### src/rtl/fc_pkg.sv
// Shared types and elaboration-time helpers for the fully-connected layer engine.
package fc_pkg;

    typedef enum logic [1:0] {
        ACT_NONE = 2'd0,
        ACT_SIG  = 2'd1,
        ACT_RELU = 2'd2,
        ACT_RSVD = 2'd3
    } act_t;

    typedef enum logic [2:0] {
        ST_IDLE,
        ST_FETCH,
        ST_DRAIN,
        ST_ACT,
        ST_OUT
    } state_t;

    function automatic int unsigned fc_clog2(input int unsigned v);
        int unsigned r;
        r = 0;
        for (int unsigned p = 1; p < v; p = p << 1) r++;
        return r;
    endfunction

    // Sigmoid entry for a DW-bit two's-complement code, computed with a
    // fixed-point exp series so the table needs no real arithmetic.
    function automatic int sig_entry(input int dw, input int frac, input int code);
        longint one, term, e, num, den, y;
        int     x, ax;
        one  = longint'(1) << 40;
        x    = (code >= (1 << (dw - 1))) ? code - (1 << dw) : code;
        ax   = (x < 0) ? -x : x;
        term = one;
        e    = one;
        for (int unsigned k = 1; k < 64; k++) begin
            term = (term * ax) / (longint'(k) << frac);
            e    = e + term;
        end
        den = 2 * (e + one);
        num = (x >= 0) ? ((longint'(2) << frac) * e) : ((longint'(2) << frac) * one);
        y   = (num + e + one) / den;
        if (y > (longint'(1) << (dw - 1)) - 1) y = (longint'(1) << (dw - 1)) - 1;
        return int'(y);
    endfunction

endpackage

### src/rtl/act_unit.sv
// Combinational activation: pass-through, ReLU, or table-based sigmoid.
module act_unit
    import fc_pkg::*;
#(
    parameter int DW   = 7,
    parameter int FRAC = 4
) (
    input  act_t                 i_sel,
    input  logic signed [DW-1:0] i_x,
    output logic signed [DW-1:0] o_y
);

    logic signed [DW-1:0] w_tab [2**DW];

    for (genvar g = 0; g < 2**DW; g++) begin : g_sig
        localparam int V = sig_entry(DW, FRAC, g);
        assign w_tab[g] = DW'(V);
    end

    always_comb begin
        o_y = i_x;
        case (i_sel)
            ACT_SIG:  o_y = w_tab[$unsigned(i_x)];
            ACT_RELU: if (i_x[DW-1]) o_y = '0;
            default:  ;
        endcase
    end

endmodule

### src/rtl/fc_layer_engine.sv
// Fully-connected layer sequencer: per neuron, stream N_IN x/w pairs, MAC,
// round, saturate, activate, and hand the result off over valid/ready.
module fc_layer_engine
    import fc_pkg::*;
#(
    parameter int DW    = 7,
    parameter int FRAC  = 4,
    parameter int N_IN  = 400,
    parameter int N_OUT = 25,
    parameter int XAW   = 9,
    parameter int WAW   = 14,
    parameter int OAW   = 5
) (
    input  logic                  clk,
    input  logic                  rst,
    input  logic                  start,
    input  logic [1:0]            act_sel,
    output logic                  busy,
    output logic                  done,
    output logic                  x_rd,
    output logic [XAW-1:0]        x_addr,
    input  logic signed [DW-1:0]  x_data,
    output logic                  w_rd,
    output logic [WAW-1:0]        w_addr,
    input  logic signed [DW-1:0]  w_data,
    output logic                  y_valid,
    input  logic                  y_ready,
    output logic signed [DW-1:0]  y_data,
    output logic [OAW-1:0]        y_idx
);

    localparam int unsigned CW = fc_clog2(N_IN + 1);
    localparam int unsigned AW = 2 * DW + fc_clog2(N_IN);
    localparam logic signed [AW-1:0] RND  = AW'(2**(FRAC - 1));
    localparam logic signed [AW-1:0] SMAX = AW'(2**(DW - 1) - 1);
    localparam logic signed [AW-1:0] SMIN = AW'(-(2**(DW - 1)));

    state_t                r_state, w_next;
    act_t                  r_act;
    logic [CW-1:0]         r_cnt;
    logic [OAW-1:0]        r_neuron;
    logic [WAW-1:0]        r_wnext;
    logic                  r_rd, r_rdv, r_done;
    logic [XAW-1:0]        r_xaddr;
    logic [WAW-1:0]        r_waddr;
    logic signed [AW-1:0]  r_acc;
    logic signed [DW-1:0]  r_ydata;
    logic [OAW-1:0]        r_yidx;

    logic signed [2*DW-1:0] w_prod;
    logic signed [AW-1:0]   w_rnd;
    logic signed [DW-1:0]   w_sat, w_act;
    logic                   w_fetch_end, w_last_neuron, w_enter_fetch;

    assign w_prod        = (2*DW)'(x_data) * (2*DW)'(w_data);
    assign w_rnd         = (r_acc + RND) >>> FRAC;
    assign w_fetch_end   = (r_cnt == CW'(N_IN));
    assign w_last_neuron = (r_neuron == OAW'(N_OUT - 1));
    assign w_enter_fetch = (w_next == ST_FETCH) && (r_state != ST_FETCH);

    always_comb begin
        if (w_rnd > SMAX)      w_sat = SMAX[DW-1:0];
        else if (w_rnd < SMIN) w_sat = SMIN[DW-1:0];
        else                   w_sat = w_rnd[DW-1:0];
    end

    act_unit #(
        .DW   (DW),
        .FRAC (FRAC)
    ) u_act (
        .i_sel (r_act),
        .i_x   (w_sat),
        .o_y   (w_act)
    );

    always_ff @(posedge clk) begin
        if (rst) r_state <= ST_IDLE;
        else     r_state <= w_next;
    end

    always_comb begin
        w_next = r_state;
        case (r_state)
            ST_IDLE:  if (start) w_next = ST_FETCH;
            ST_FETCH: if (w_fetch_end) w_next = ST_DRAIN;
            ST_DRAIN: w_next = ST_ACT;
            ST_ACT:   w_next = ST_OUT;
            ST_OUT:   if (y_ready) w_next = w_last_neuron ? ST_IDLE : ST_FETCH;
            default:  w_next = ST_IDLE;
        endcase
    end

    // The first FETCH cycle only clears state; addresses are registered, so
    // the N_IN strobes land one cycle later and read data one cycle after that.
    always_ff @(posedge clk) begin
        if (rst) begin
            r_act    <= ACT_NONE;
            r_cnt    <= '0;
            r_neuron <= '0;
            r_wnext  <= '0;
            r_rd     <= 1'b0;
            r_rdv    <= 1'b0;
            r_done   <= 1'b0;
            r_xaddr  <= '0;
            r_waddr  <= '0;
            r_acc    <= '0;
            r_ydata  <= '0;
            r_yidx   <= '0;
        end else begin
            r_done <= 1'b0;
            r_rdv  <= r_rd;
            if (w_enter_fetch) begin
                r_acc <= '0;
                r_cnt <= '0;
            end else if (r_rdv) begin
                r_acc <= r_acc + AW'(w_prod);
            end
            case (r_state)
                ST_IDLE: begin
                    r_neuron <= '0;
                    r_wnext  <= '0;
                    if (start) r_act <= act_t'(act_sel);
                end
                ST_FETCH: begin
                    if (w_fetch_end) begin
                        r_rd <= 1'b0;
                    end else begin
                        r_rd    <= 1'b1;
                        r_xaddr <= XAW'(r_cnt);
                        r_waddr <= r_wnext;
                        r_wnext <= r_wnext + WAW'(1);
                        r_cnt   <= r_cnt + CW'(1);
                    end
                end
                ST_ACT: begin
                    r_ydata <= w_act;
                    r_yidx  <= r_neuron;
                end
                ST_OUT: begin
                    if (y_ready) begin
                        if (w_last_neuron) r_done <= 1'b1;
                        else               r_neuron <= r_neuron + OAW'(1);
                    end
                end
                default: ;
            endcase
        end
    end

    assign busy    = (r_state != ST_IDLE);
    assign done    = r_done;
    assign x_rd    = r_rd;
    assign w_rd    = r_rd;
    assign x_addr  = r_xaddr;
    assign w_addr  = r_waddr;
    assign y_valid = (r_state == ST_OUT);
    assign y_data  = r_ydata;
    assign y_idx   = r_yidx;

endmodule

### config.mk
export PLATFORM = ihp-sg13g2
export DESIGN_NAME = fc_layer_engine
export DESIGN_NICKNAME = d
export VERILOG_FILES = /design/src/rtl/fc_pkg.sv /design/src/rtl/act_unit.sv /design/src/rtl/fc_layer_engine.sv
export SDC_FILE = /design/constraint.sdc
export NUM_CORES = 1
export LEC_CHECK = 0
export CAP_MARGIN = 20
export CORE_ASPECT_RATIO = 1.4
export CORE_MARGIN = 24
export CORE_UTILIZATION = 35
export CTS_CLUSTER_DIAMETER = 30
export DETAILED_ROUTE_END_ITERATION = 12
export DONT_BUFFER_PORTS = 1
export PLACE_DENSITY = 0.52
export SLEW_MARGIN = 15
export SYNTH_ARGS = -nofsm -noshare
export SYNTH_HDL_FRONTEND = slang
export SYNTH_SLANG_ARGS = --single-unit
### constraint.sdc
create_clock -name clk -period 9.7 [get_ports clk]
set_input_delay 1.455 -clock clk [delete_from_list [all_inputs] [get_ports clk]]
set_output_delay 1.455 -clock clk [all_outputs]
set_load 0.1 [all_outputs]
# ---- Word-level counts from Yosys, hierarchy flattened
# Memories as Yosys holds them, arrays and structs flattened.
# Index checks and enable logic that the tools add are counted.
dict set report totals {
  regBits 94
  latch_bits 0
  ramBits 0
  romBits 896
  out_inout_bits 40
  memories 1
}
dict set report classes {
  add_sub_neg 5
  multipliers 1
  div_mod_pow 0
  n_lt_le_gt_ge 3
  n_eq_ne 13
  shifts 0
  n_mux 21
  bitwise_logic 4
  n_reduce_logical 11
}
# name depth width rd rd_clocked_by_memory_dff wr line_no
set mem_list {}
lappend mem_list {{(no name shown)} 128 7 1 0 0 act_unit.sv:23} ;# ACT_SIG: o_y = w_tab[$unsigned(i_x)];
# operator count
set ops {}
lappend ops {{2-to-1 mux 7 bit} 4}
lappend ops {{case mux 14 bit (2 select lines)} 1}
lappend ops {{2-to-1 mux 9 bit} 3}
lappend ops {{adder 23 x 14 -> 23 bit} 1}
lappend ops {{adder 23 x 5 -> 23 bit, second input constant} 1}
lappend ops {{> comparator 19 x 7 -> 1 bit, second input constant} 1}
lappend ops {{< comparator 19 x 7 -> 1 bit, second input constant} 1}
lappend ops {{case mux 3 bit (5 select lines)} 1}
lappend ops {{adder 14 x 1 -> 14 bit, second input constant} 1}
lappend ops {{multiplier 7 x 7 -> 14 bit} 1}
lappend ops {{2-to-1 mux 14 bit} 1}
lappend ops {{case mux 7 bit (2 select lines)} 1}
lappend ops {{2-to-1 mux 5 bit} 2}
lappend ops {{case mux 5 bit (2 select lines)} 1}
lappend ops {{adder 9 x 1 -> 9 bit, second input constant} 1}
lappend ops {{equality test 9 bit, second input constant} 1}
lappend ops {{2-to-1 mux 3 bit} 3}
lappend ops {{>= comparator 8 bit, second input constant} 1}
lappend ops {{inverter 7 -> 8 bit} 1}
lappend ops {{equality test 3 x 1 -> 1 bit, second input constant} 2}
lappend ops {{equality test 3 x 2 -> 1 bit, second input constant} 2}
lappend ops {{2-to-1 mux 6 bit} 1}
lappend ops {{AND reduction 2 bit} 3}
lappend ops {{adder 5 x 1 -> 5 bit, second input constant} 1}
lappend ops {{other kinds (16)} 22}

# ---- Logic depth before layout (Yosys ltp)
# Gate-level depths: netlist of run 1.
dict set report depth {
  word_depth 9
  ltp_mapped 22
  mapped_depth_nobuf 18
}

# ---- Hierarchy
# Synthesis of run 1 repeated with hierarchy kept, for this count alone.
dict set report hier_totals {
  cells_unflattened 1470
  hier_area_um2 18442.0
}
# mod instances cells_each area_each_um2 seq_area_each_um2
set modules_own_cells {}
lappend modules_own_cells {fc_layer_engine 1 1385 17560.3 4604.9}
lappend modules_own_cells {act_unit 1 85 881.6 0.0}

# ---- Least setup slack after synthesis of run 1
# Ideal clock, no wire load.
dict set report synth_path {
  path_type {in2reg}
  from {in w_data[3]}
  to {reg r_acc[22]}
  setup_time_ns 0.124
  t_arrival_ns 3.903
  required_time_ns 9.576
  slack_ns 5.673
  cell_stages 20
  path_buffers 2
  path_cell_list {buf_8 nand2_2 xnor2_1 xor2_1 xor2_1 xnor2_1 xor2_1 xnor2_1 xor2_1 a221oi_1 a221oi_1 a22oi_1 buf_4 a21o_1 a221oi_1 o21ai_1 and3_1 or2_2 o21ai_1 or4_1}
}
dict set report synth_via {
  elab_chain_len 2
}
# element line_no
set synth_lines {}
lappend synth_lines {{start: declaration} fc_layer_engine.sv:25} ;# input logic signed [DW-1:0] w_data,
lappend synth_lines {{multiplier 7 x 7 -> 14 bit} fc_layer_engine.sv:55} ;# assign w_prod = (2*DW)'(x_data) * (2*DW)'(w_data);
lappend synth_lines {{adder 23 x 14 -> 23 bit} fc_layer_engine.sv:116} ;# r_acc <= r_acc + AW'(w_prod);
lappend synth_lines {{end signal: assignment} fc_layer_engine.sv:116}
lappend synth_lines {{end: declaration} fc_layer_engine.sv:46} ;# logic signed [AW-1:0] r_acc;
# Every way passes these cells.
# A chain may end at the register's enable or synchronous reset.

# ---- Worst setup path after layout of run 1
dict set report layout_path {
  from {in w_data[2]}
  to {reg r_acc[22]}
}
# The elaborated chain is that of the path after synthesis.

==> parameters.txt, run 1 <==
Parameter                              Value

Outcome
  Result of the run    complete, but fails checks
  Violated checks    max-fanout violations

STA
  Max-fanout violation count    1
  Final Hold Viols    0
  Worst clock skew    4.65 ps
  Peak Freq    234 MHz
  Time the worst path needs with I/O delays and setup    4280 ps
  Worst Max-Slew Pin Slew    864 ps
  Unrepaired setup endpoints after global routing    false
  Setup tns final    0 ps
  Final hold slack    294 ps
  Finish-stage setup viols    0
  Ratio of final minimum period to clock period    0.441
  Worst slew margin relative to its limit    0.655
  Final Max Slew Viols    0

Power
  Total leakage power    2000 nW
  VDD IR max    1560 uV
  Total power density per cell area    76.9 nW/um2

Floorplan
  Area inside the core boundary    49500 um2
  Effective utilization at floorplan    0.357
  Die Ht    314 um
  I/O pin cnt    60
  Die area    74600 um2
  Die span in x    238 um
  Num rows    69
  Number of well taps    0

Yosys
  Number of cells produced by synthesis    1423
  Flip-flop and latch count after synthesis    94
  Area of the mapped netlist    17700 um2
  Count of cell types in the netlist    39
  Synth warnings    1
  Average footprint of a synthesized cell    12.4 um2
  Share of synthesized area occupied by flip-flops and latches    0.261

Clocking
  Clock tree from TritonCTS    done
  TritonCTS sink count    94
  Resized cells post-CTS    0
  Buffer count from post-CTS setup fixing    0
  Buffer type at the clock tree root    buf_8
  Clk pin slew, worst setup/hold paths    30 ps
  Number of CTS-inserted buffers    17
  Maximum root-to-sink buffer count    2
  H-tree depth    4
  CTS Hold Bufs    0
  Skew-Pair Late Insertion Delay    300 ps

Final layout
  Fin nets    1483
  Number of inserted diodes    0
  Synth-to-layout area growth    2.78%
  Fraction of final layout cells with drive strength greater than 1    0.0226
  Highest-count cells in the layout ignoring fill and taps    nand2_1 (184), nor2_1 (143), a21oi_1 (139), o21ai_1 (128), xnor2_1 (121)
  Most common library cell in the layout ignoring fill and taps    nand2_1

Drt
  DRC errors left    0
  Number of iterations in the first detailed-routing pass    4
  Violation count after the first detailed-route iteration    481
  Routed Wire Length    37.0 mm
  Via total after detailed routing    9241
  Detailed-route vias per instance    6.32
  Final antenna-violating net count    0
  Mean routed wirelength per cell    25.3 um

GRT
  Total gr overflow    0
  Largest net degree at the start of global routing    64
  Wire length of the first global-routing pass    57.8 mm
  Antenna violations before repair    0
  GRT Resource Usage Total    0.0647
  Via count of the first global-routing pass    8809

Place
  DPL Wire Length    29.2 mm
  Global placer's final weighted congestion    0.479
  Port Buffers    0

Flow run
  Number of max-cap violations    0

Critical path
  Path type of the worst setup path    primary input to flop
  Critical path required time    9880 ps
  Critical path cell sequence    nand2_2, xnor2_1, xor2_1, xor2_1, xnor2_1, xor2_1, xnor2_1, xor2_1, a221oi_1, a221oi_1, a22oi_1, a21o_1, a221oi_1, o21ai_1, and3_1, or2_2, o21ai_1, or4_1
  Standard cell with the maximum stage delay on the critical path    a22oi_1
  Worst Path Max Fanout    21
  Crit end category    flop
  Arrival time of data at the critical path endpoint    4460 ps
  Cell family with the largest share of critical-path delay    compound AO/OA/AOI/OAI gates
  Nature of the critical path startpoint    primary input
  CP bufs+invs    0
  Cell seen most often among critical-path stages    xor2_1
  Longest individual stage delay on the worst path    380 ps

Hold path
  HP Class    flop to flop
[layer usage]
metal | wire (um) | track usage | vias to the layer above
Metal2 | 20800 | 0.173 | 4165
Metal5 | 12 | 0 | -
Metal1 | - | - | 4863
Metal3 | 14700 | 0.0920 | 209
Metal4 | 1360 | 0.00330 | 4
[registers in the layout, indices dropped and copies added, names as in the netlist]
signal,count
done,1
r_acc,23
r_act,2
r_cnt,9
r_neuron,5
r_rdv,1
r_state,3
r_wnext,14
w_addr,14
w_rd,1
x_addr,9
y_data,7
y_idx,5
[cell usage after synthesis (all sizes together)]
cell type  number  area [um2]
o21ai         128        1160
a22oi          43         466
a21oi         141        1290
nor2b          29         267
nand3          49         445
mux2           14         254
nand2         191        1410
nor4           10         109
nand3b         13         165
and3           12         152
buf           118        1280
nor2          144        1050
and4            5        72.6
and2           26         238
a221oi         18         261
nor3           31         288
nand4          20         218
xor2           42         610
nand2b         42         381
xnor2         121        1760
inv            56         307
dfrbpq         94        4600
or2            25         229
a21o           36         457
tiehi           1        7.26
or4             3        43.5
or3            11         142
[worst reg2reg max path, stage by stage (launching register included)]
cell	delay, ps
dfrbpq_1	240
buf_1	170
nand2_1	130
xnor2_1	130
o21ai_1	120
a21o_1	150
nand2_1	70
xnor2_1	130
xnor2_1	160
nand3b_1	190
a221oi_1	300
a221oi_1	140
a22oi_1	380
a21o_1	220
a221oi_1	100
o21ai_1	170
and3_1	170
or2_2	90
o21ai_1	60
or4_1	150
[path summary, 6_finish.rpt]
path / start / endpoint / slack (ps) / cells past startpoint
worst max-delay path: w_data[2] / r_acc[22] / 5420 / 18
worst min-delay path: r_cnt[8] / x_addr[8] / 290 / 2
worst min register to register: r_cnt[8] / x_addr[8] / 290 / 2
worst max register to register: r_acc[4] / r_acc[22] / 6320 / 19
[kinds of logic (layout without fill, tap and decap cells)]
logic type / Yosys count / after routing / synth area share
and+or+nand+nor: 611 / 611 / 0.295
buffers and inverters: 174 / 121 / 0.0897
muxes: 14 / 14 / 0.0144
DFF: 94 / 94 / 0.261
AOI/OAI and AO/OA: 366 / 366 / 0.206
other: 1 / 94 / 0.000411
xor gates and xnor gates: 163 / 163 / 0.134
[cell type report]
type | count | area, um2
repair buffers | 46 | 334
flip-flops and latches | 94 | 4600
tie cells | 94 | 682
multi-input cells | 1154 | 11500
clock inverters | 2 | 10.9
clock buffers | 17 | 749
fillers | 3327 | 31300
inverters | 56 | 307
[power breakdown]
group	switching (mW)	total [mW]	internal, mW
Clock	0.128	0.377	0.248
Sequential	0.0116	0.546	0.535
Combinational	0.280	0.473	0.192
[stage by stage]
stage / total power [mW] / area [um2] / instances / utilization / setup WS [ps]
6_report: 1.40 / 18200 / 1463 / 0.367 / 5420
3_3_place_gp: 1.02 / 17400 / 1444 / 0.352 / 5160
5_1_grt: 1.47 / 18200 / 1463 / 0.367 / 5190
3_5_place_dp: 1.02 / 17400 / 1444 / 0.352 / 5110
4_1_cts: 1.41 / 18200 / 1463 / 0.367 / 5420
2_1_floorplan: 0.961 / 18300 / 1516 / - / 5670
Note: power is estimated with default switching activity, not from simulation.
==> run 2: changes to the inputs <==
==> constraint.sdc (replaced) <==
create_clock -name clk -period 4 [get_ports clk]
set_input_delay 0.6 -clock clk [delete_from_list [all_inputs] [get_ports clk]]
set_output_delay 0.6 -clock clk [all_outputs]
set_load 0.1 [all_outputs]
==> parameters.txt, run 2 (synthesized netlist as in run 1, its figures left out) <==
Parameter                              Value

Drt
  Final antenna-violating net count    0 (unchanged)
  Via total after detailed routing    9207 (-0.37%)
  Routed Wire Length    37.3 mm (+0.84%)
  Mean routed wirelength per cell    25.4 um (+0.64%)
  Violation count after the first detailed-route iteration    578 (+20%)
  Number of iterations in the first detailed-routing pass    4 (unchanged)
  DRC errors left    0 (unchanged)
  Detailed-route vias per instance    6.28 (-0.57%)

Critical path
  R2R Setup Slk    800 ps (-5520 ps)
  Launch point of the critical path    w_data[2]
  Worst Reg2Reg Path Length in Cells    18 (-1)
  Worst reg2reg endpoint    r_acc[22]
  Critical path required time    4180 ps (-5700 ps)
  Worst Path Max Fanout    21 (unchanged)
  Termination of the worst setup path    r_acc[22]
  Crit end category    flop
  Nature of the critical path startpoint    primary input
  Reg2Reg Launch Point    r_acc[6]
  Path type of the worst setup path    primary input to flop
  Arrival time of data at the critical path endpoint    3400 ps (-1060 ps)

Clocking
  CTS Hold Bufs    0 (unchanged)
  Clk pin slew, worst setup/hold paths    30 ps (about the same)
  Buffer type at the clock tree root    buf_8
  H-tree depth    4 (unchanged)
  Skew-Pair Late Insertion Delay    320 ps (+20 ps)
  Clock tree from TritonCTS    done
  Number of CTS-inserted buffers    17 (unchanged)
  Resized cells post-CTS    0 (unchanged)
  TritonCTS sink count    94 (unchanged)
  Maximum root-to-sink buffer count    2 (unchanged)
  Buffer count from post-CTS setup fixing    0 (unchanged)

Final layout
  Number of filler instances in the final layout    3298 (-0.87%)
  Synth-to-layout area growth    2.91%
  Most common library cell in the layout ignoring fill and taps    nand2_1
  Highest-count cells in the layout ignoring fill and taps    nand2_1 (184), nor2_1 (143), a21oi_1 (139), o21ai_1 (128), xnor2_1 (121)
  Flip-flop count of the largest register, all copies and words added    23 (unchanged)
  Fraction of final layout cells with drive strength greater than 1    0.0225 (-0.0000462)
  Area taken by flip-flops and latches    4600 um2 (unchanged)
  Final standard cell area without fillers    18200 um2 (+0.12%)
  Largest register by flop count    r_acc
  Area of the multi-input gates    11500 um2 (unchanged)
  Number of inserted diodes    0 (unchanged)
  Fin nets    1486 (+0.20%)

STA
  Worst slew margin relative to its limit    0.658 (+0.00220)
  Worst clock skew    27.5 ps (+22.8 ps)
  Final Hold Viols    0 (unchanged)
  Worst Max-Slew Pin Slew    858 ps (-5.52 ps)
  Final hold slack    294 ps (-0.161 ps)
  Final worst slack    776 ps (-4650 ps)
  Setup tns final    0 ps (unchanged)
  Max-fanout violation count    1 (unchanged)
  Final Max Slew Viols    0 (unchanged)
  Finish-stage setup viols    0 (unchanged)
  Ratio of final minimum period to clock period    0.806
  Peak Freq    310 MHz
  Time the worst path needs with I/O delays and setup    3220 ps
  Unrepaired setup endpoints after global routing    false

Power
  Sequential share of power    0.391 (about the same)
  Power share of the clock group    0.269 (about the same)
  Switching pwr    1.02 mW (+140%)
  Combinational fraction of design power    0.340 (about the same)
  Pwr Total    3.39 mW (+140%)
  Total power density per cell area    186 nW/um2 (+140%)
  Switching fraction of total power    0.301 (+0.000710)
  Total leakage power    2010 nW (+0.49%)
  Internal power    2.37 mW (+140%)
  VDD IR max    3690 uV (+140%)

GRT
  Wire length of the first global-routing pass    58.2 mm (+0.74%)
  Antenna violations before repair    0 (unchanged)
  GRT Resource Usage Total    0.0657 (+0.000917)
  Via count of the first global-routing pass    8702 (-1.2%)
  Total gr overflow    0 (unchanged)
  Largest net degree at the start of global routing    64 (unchanged)

Floorplan
  Die span in x    238 um (unchanged)
  I/O pin cnt    60 (unchanged)
  Effective utilization at floorplan    0.357 (unchanged)
  Area inside the core boundary    49500 um2 (unchanged)
  Num rows    69 (unchanged)
  Number of well taps    0 (unchanged)
  Die Ht    314 um (unchanged)
  Die area    74600 um2 (unchanged)

Outcome
  Result of the run    complete, but fails checks
  Violated checks    max-fanout violations

Flow run
  Number of max-cap violations    0 (unchanged)

Place
  Port Buffers    0 (unchanged)
  Global placer's final weighted congestion    0.476 (-0.67%)
  DPL Wire Length    29.4 mm (+0.77%)
  Placement Setup Slack    455 ps (-4650 ps)
  Total placed instance area    17400 um2 (+0.12%)

Hold path
  HP Class    flop to flop
==> run 2: changes by cell type in the layout (fill, tap and decap cells not counted) <==
| cell | before | now |
|---|---|---|
| buf_1 | 46 | 49 |
==> run 2: worst min-delay path by stage <==
stage	from	endpoint	slack (ps)	cells after the start
floorplan	r_cnt[8]	x_addr[8]	270	2
global placement	r_cnt[8]	x_addr[8]	290	2
detailed placement	r_cnt[8]	x_addr[8]	290	2
CTS	r_cnt[8]	x_addr[8]	300	2
global route	rst	r_cnt[0]	270	1
finish	r_cnt[8]	x_addr[8]	290	2
==> run 2: power by group through the flow <==
stage | Sequential, mW | Clock, mW | Combinational, mW
final | 1.32 | 0.911 | 1.15
after global routing | 1.33 | 0.981 | 1.29
after CTS | 1.32 | 0.937 | 1.15
after detailed placement | 1.34 | 0 | 1.14
after global placement | 1.34 | 0 | 1.14
after floorplan | 1.32 | 0 | 1.01
==> run 2: cell type report <==
class,instances,share of cell area
clock inverter,2,0.000599
tie,94,0.0375
clock buffer,17,0.0412
inverter,56,0.0169
timing repair buffer,49,0.0196
multi-input combinational,1154,0.631
sequential,94,0.253
==> run 2: routing by layer <==
layer   vias to the layer above  wire, um  GRT usage  share of wire
Metal1                     4862         -          -              -
Metal2                     4164     21400      0.181           0.57
Metal3                      181     14800     0.0920           0.40
Metal4                        0      1080          0          0.029
Metal5                        -         0          0              0
==> run 2: worst max-delay path, stage by stage <==
cell and delay [ps]:
nand2_2 60, xnor2_1 150, xor2_1 200, xor2_1 150, xnor2_1 150, xor2_1 160, xnor2_1 200, xor2_1 170
a221oi_1 300, a221oi_1 130, a22oi_1 230, a21o_1 180, a221oi_1 100, o21ai_1 170, and3_1 170, or2_2 90
o21ai_1 60, or4_1 150
==> run 2: stage by stage <==
step,util,cells
floorplan,-,1516
global placement,0.352,1447
global route,0.368,1466
CTS,0.368,1466
detailed placement,0.352,1447
finish,0.368,1466
==> run 3: changes to the inputs <==
--- a/config.mk
+++ b/config.mk
@@ -12,7 +12,7 @@
 export CTS_CLUSTER_DIAMETER = 30
 export DETAILED_ROUTE_END_ITERATION = 12
 export DONT_BUFFER_PORTS = 1
-export PLACE_DENSITY = 0.52
+export PLACE_DENSITY = 0.54
 export SLEW_MARGIN = 15
 export SYNTH_ARGS = -nofsm -noshare
 export SYNTH_HDL_FRONTEND = slang
==> constraint.sdc (replaced) <==
create_clock -name clk -period 2.6 [get_ports clk]
set_input_delay 0.39 -clock clk [delete_from_list [all_inputs] [get_ports clk]]
set_output_delay 0.39 -clock clk [all_outputs]
set_load 0.1 [all_outputs]
==> parameters.txt, run 3 (synthesized netlist as in run 1, its figures left out) <==
Parameter                              Value

Critical path
  Arrival time of data at the critical path endpoint    2980 ps (-420 ps)
  Launch point of the critical path    r_acc[3]
  R2R Setup Slk    -200 ps (-1000 ps)
  Nature of the critical path startpoint    flop
  Path type of the worst setup path    flop to flop
  Critical path required time    2780 ps (-1400 ps)
  Worst Path Max Fanout    4 (-81%)
  Termination of the worst setup path    r_acc[22]
  Worst reg2reg endpoint    r_acc[22]
  Longest individual stage delay on the worst path    190 ps (-110 ps)
  Reg2Reg Launch Point    r_acc[3]
  Worst Reg2Reg Path Length in Cells    21 (+3)
  Standard cell with the maximum stage delay on the critical path    dfrbpq_2
  Cell seen most often among critical-path stages    o21ai_1
  Critical path cell sequence    nand2_2, xnor2_1, o21ai_1, a21o_1, buf_1, a21o_1, a22oi_1, o21ai_1, nand3b_1, buf_1, a221oi_1, a221oi_1, a22oi_1, buf_2, a21o_1, a221oi_1, o21ai_1, and3_1, or2_2, o21ai_1, or4_1
  Crit end category    flop

STA
  Worst clock skew    7.94 ps (-19.5 ps)
  Worst slew margin relative to its limit    0.654 (-0.00361)
  Unrepaired setup endpoints after global routing    true
  Final Hold Viols    0 (unchanged)
  Peak Freq    358 MHz
  Time the worst path needs with I/O delays and setup    2800 ps
  Final worst slack    -197 ps (-973 ps)
  Final Max Slew Viols    0 (unchanged)
  Max-fanout violation count    1 (unchanged)
  Ratio of final minimum period to clock period    1.08
  Finish-stage setup viols    10 (+10)
  Worst Max-Slew Pin Slew    867 ps (+9.06 ps)

Clocking
  H-tree depth    4 (unchanged)
  TritonCTS sink count    94 (unchanged)
  Clk pin slew, worst setup/hold paths    30 ps (about the same)
  Clock tree from TritonCTS    done
  Number of CTS-inserted buffers    17 (unchanged)
  Skew-Pair Late Insertion Delay    300 ps (-20 ps)
  Maximum root-to-sink buffer count    2 (unchanged)
  CTS Hold Bufs    0 (unchanged)
  Buffer type at the clock tree root    buf_8

Hold path
  HP Class    primary input to flop
  Startpoint of the tightest hold check path    rst

Drt
  Detailed-route vias per instance    5.82 (-7.4%)
  Violation count after the first detailed-route iteration    681 (+18%)
  Metal4 wire len    1.70 mm (+58%)
  Via total after detailed routing    10300 (+12%)
  DRC errors left    0 (unchanged)
  Detail Route Metal3 WL    15.1 mm (+2.1%)
  Number of iterations in the first detailed-routing pass    4 (unchanged)
  Mean routed wirelength per cell    22.3 um (-12%)
  Routed length on Metal2    22.8 mm (+6.5%)
  Final antenna-violating net count    0 (unchanged)
  Highest routed layer    Metal4
  Routed Wire Length    39.6 mm (+6.2%)

GRT
  Largest net degree at the start of global routing    64 (unchanged)
  Antenna violations before repair    0 (unchanged)
  Total gr overflow    0 (unchanged)
  GRT Resource Usage Total    0.0700 (+0.00432)
  Via count of the first global-routing pass    9912 (+14%)
  Wire length of the first global-routing pass    62.8 mm (+7.9%)

Floorplan
  Area inside the core boundary    49500 um2 (unchanged)
  I/O pin cnt    60 (unchanged)
  Number of well taps    0 (unchanged)
  Die Ht    314 um (unchanged)
  Effective utilization at floorplan    0.357 (unchanged)
  Die span in x    238 um (unchanged)
  Num rows    69 (unchanged)
  Die area    74600 um2 (unchanged)

Final layout
  Final core utilization    0.418 (+0.0500)
  Largest register by flop count    r_acc
  Number of inserted diodes    0 (unchanged)
  Fraction of final layout cells with drive strength greater than 1    0.0501 (+0.0276)
  Most common library cell in the layout ignoring fill and taps    buf_1
  Synth-to-layout area growth    16.9%
  Fin nets    1796 (+21%)
  Flip-flop count of the largest register, all copies and words added    23 (unchanged)
  Highest-count cells in the layout ignoring fill and taps    buf_1 (323), nand2_1 (180), nor2_1 (139), a21oi_1 (134), o21ai_1 (128)

Place
  DPL Wire Length    31.3 mm (+6.4%)
  Global placer's final weighted congestion    0.482 (+1.3%)
  Placement Setup Slack    -504 ps (-959 ps)
  Port Buffers    0 (unchanged)

Power
  Total leakage power    1860 nW (-7.4%)
  VDD IR max    6290 uV (+70%)
  Total power density per cell area    274 nW/um2 (+47%)

Outcome
  Violated checks    max-fanout violations, negative setup slack
  Result of the run    complete, but fails checks

Flow run
  Number of max-cap violations    0 (unchanged)
[run 3: changes by cell type in the layout (fill, tap and decap cells not counted), sizes merged]
cell | previous run | this run
buf | 66 | 376
[run 3: final cells by class]
cell class	instances	area, um2
Inverter	56	308
Tie cell	94	682
Clock buffer	17	749
Multi-Input combinational cell	1154	11500
Fill cell	3244	28800
Sequential cell	94	4610
Clock inverter	2	10.9
Timing Repair Buffer	359	2750
[run 3: worst min-delay path by stage]
stage	endpoint	slack [ps]	cells past startpoint
4_1_cts	r_cnt[0]	130	1
3_5_place_dp	x_addr[8]	290	2
5_1_grt	w_addr[12]	130	1
3_3_place_gp	x_addr[8]	290	2
2_1_floorplan	x_addr[8]	270	2
6_report	r_rdv	140	1
[run 3: critical path: cells and delay by family (launching register included)]
family	cells	cell delay, ps
flops	1	190
simple gates	5	590
compound gates	12	1480
buf+inv	3	290
xor+xnor	1	110
[run 3: metal layers]
layer | vias up | global-route usage
Metal5 | - | 0
Metal4 | 0 | 0.00110
Metal3 | 228 | 0.0967
Metal2 | 4616 | 0.193
Metal1 | 5486 | -
[run 3: stage by stage]
step	TNS, ps	power [mW]	instance area (um2)	hold WS (ps)	cells
global route	-3830	5.99	20700	126	1776
CTS	-455	5.66	20600	132	1781
floorplan	-1780	3.59	18400	273	1516
detailed placement	-5080	4.14	19500	286	1722
global placement	-4600	4.13	19500	286	1722
finish	-792	5.65	20700	144	1776
[run 3: what timing repair did]
action | CTS | global route
setup buffers | 40 | 5
setup endpoints to repair | 11 | 15
resized for setup | 13 | 14
pin swaps | 19 | 23
[run 3: report_power, final]
| group | switching, mW | internal [mW] |
|---|---|---|
| Clock | 0.482 | 0.923 |
| Sequential | 0.0394 | 1.99 |
| Combinational | 1.20 | 1.00 |
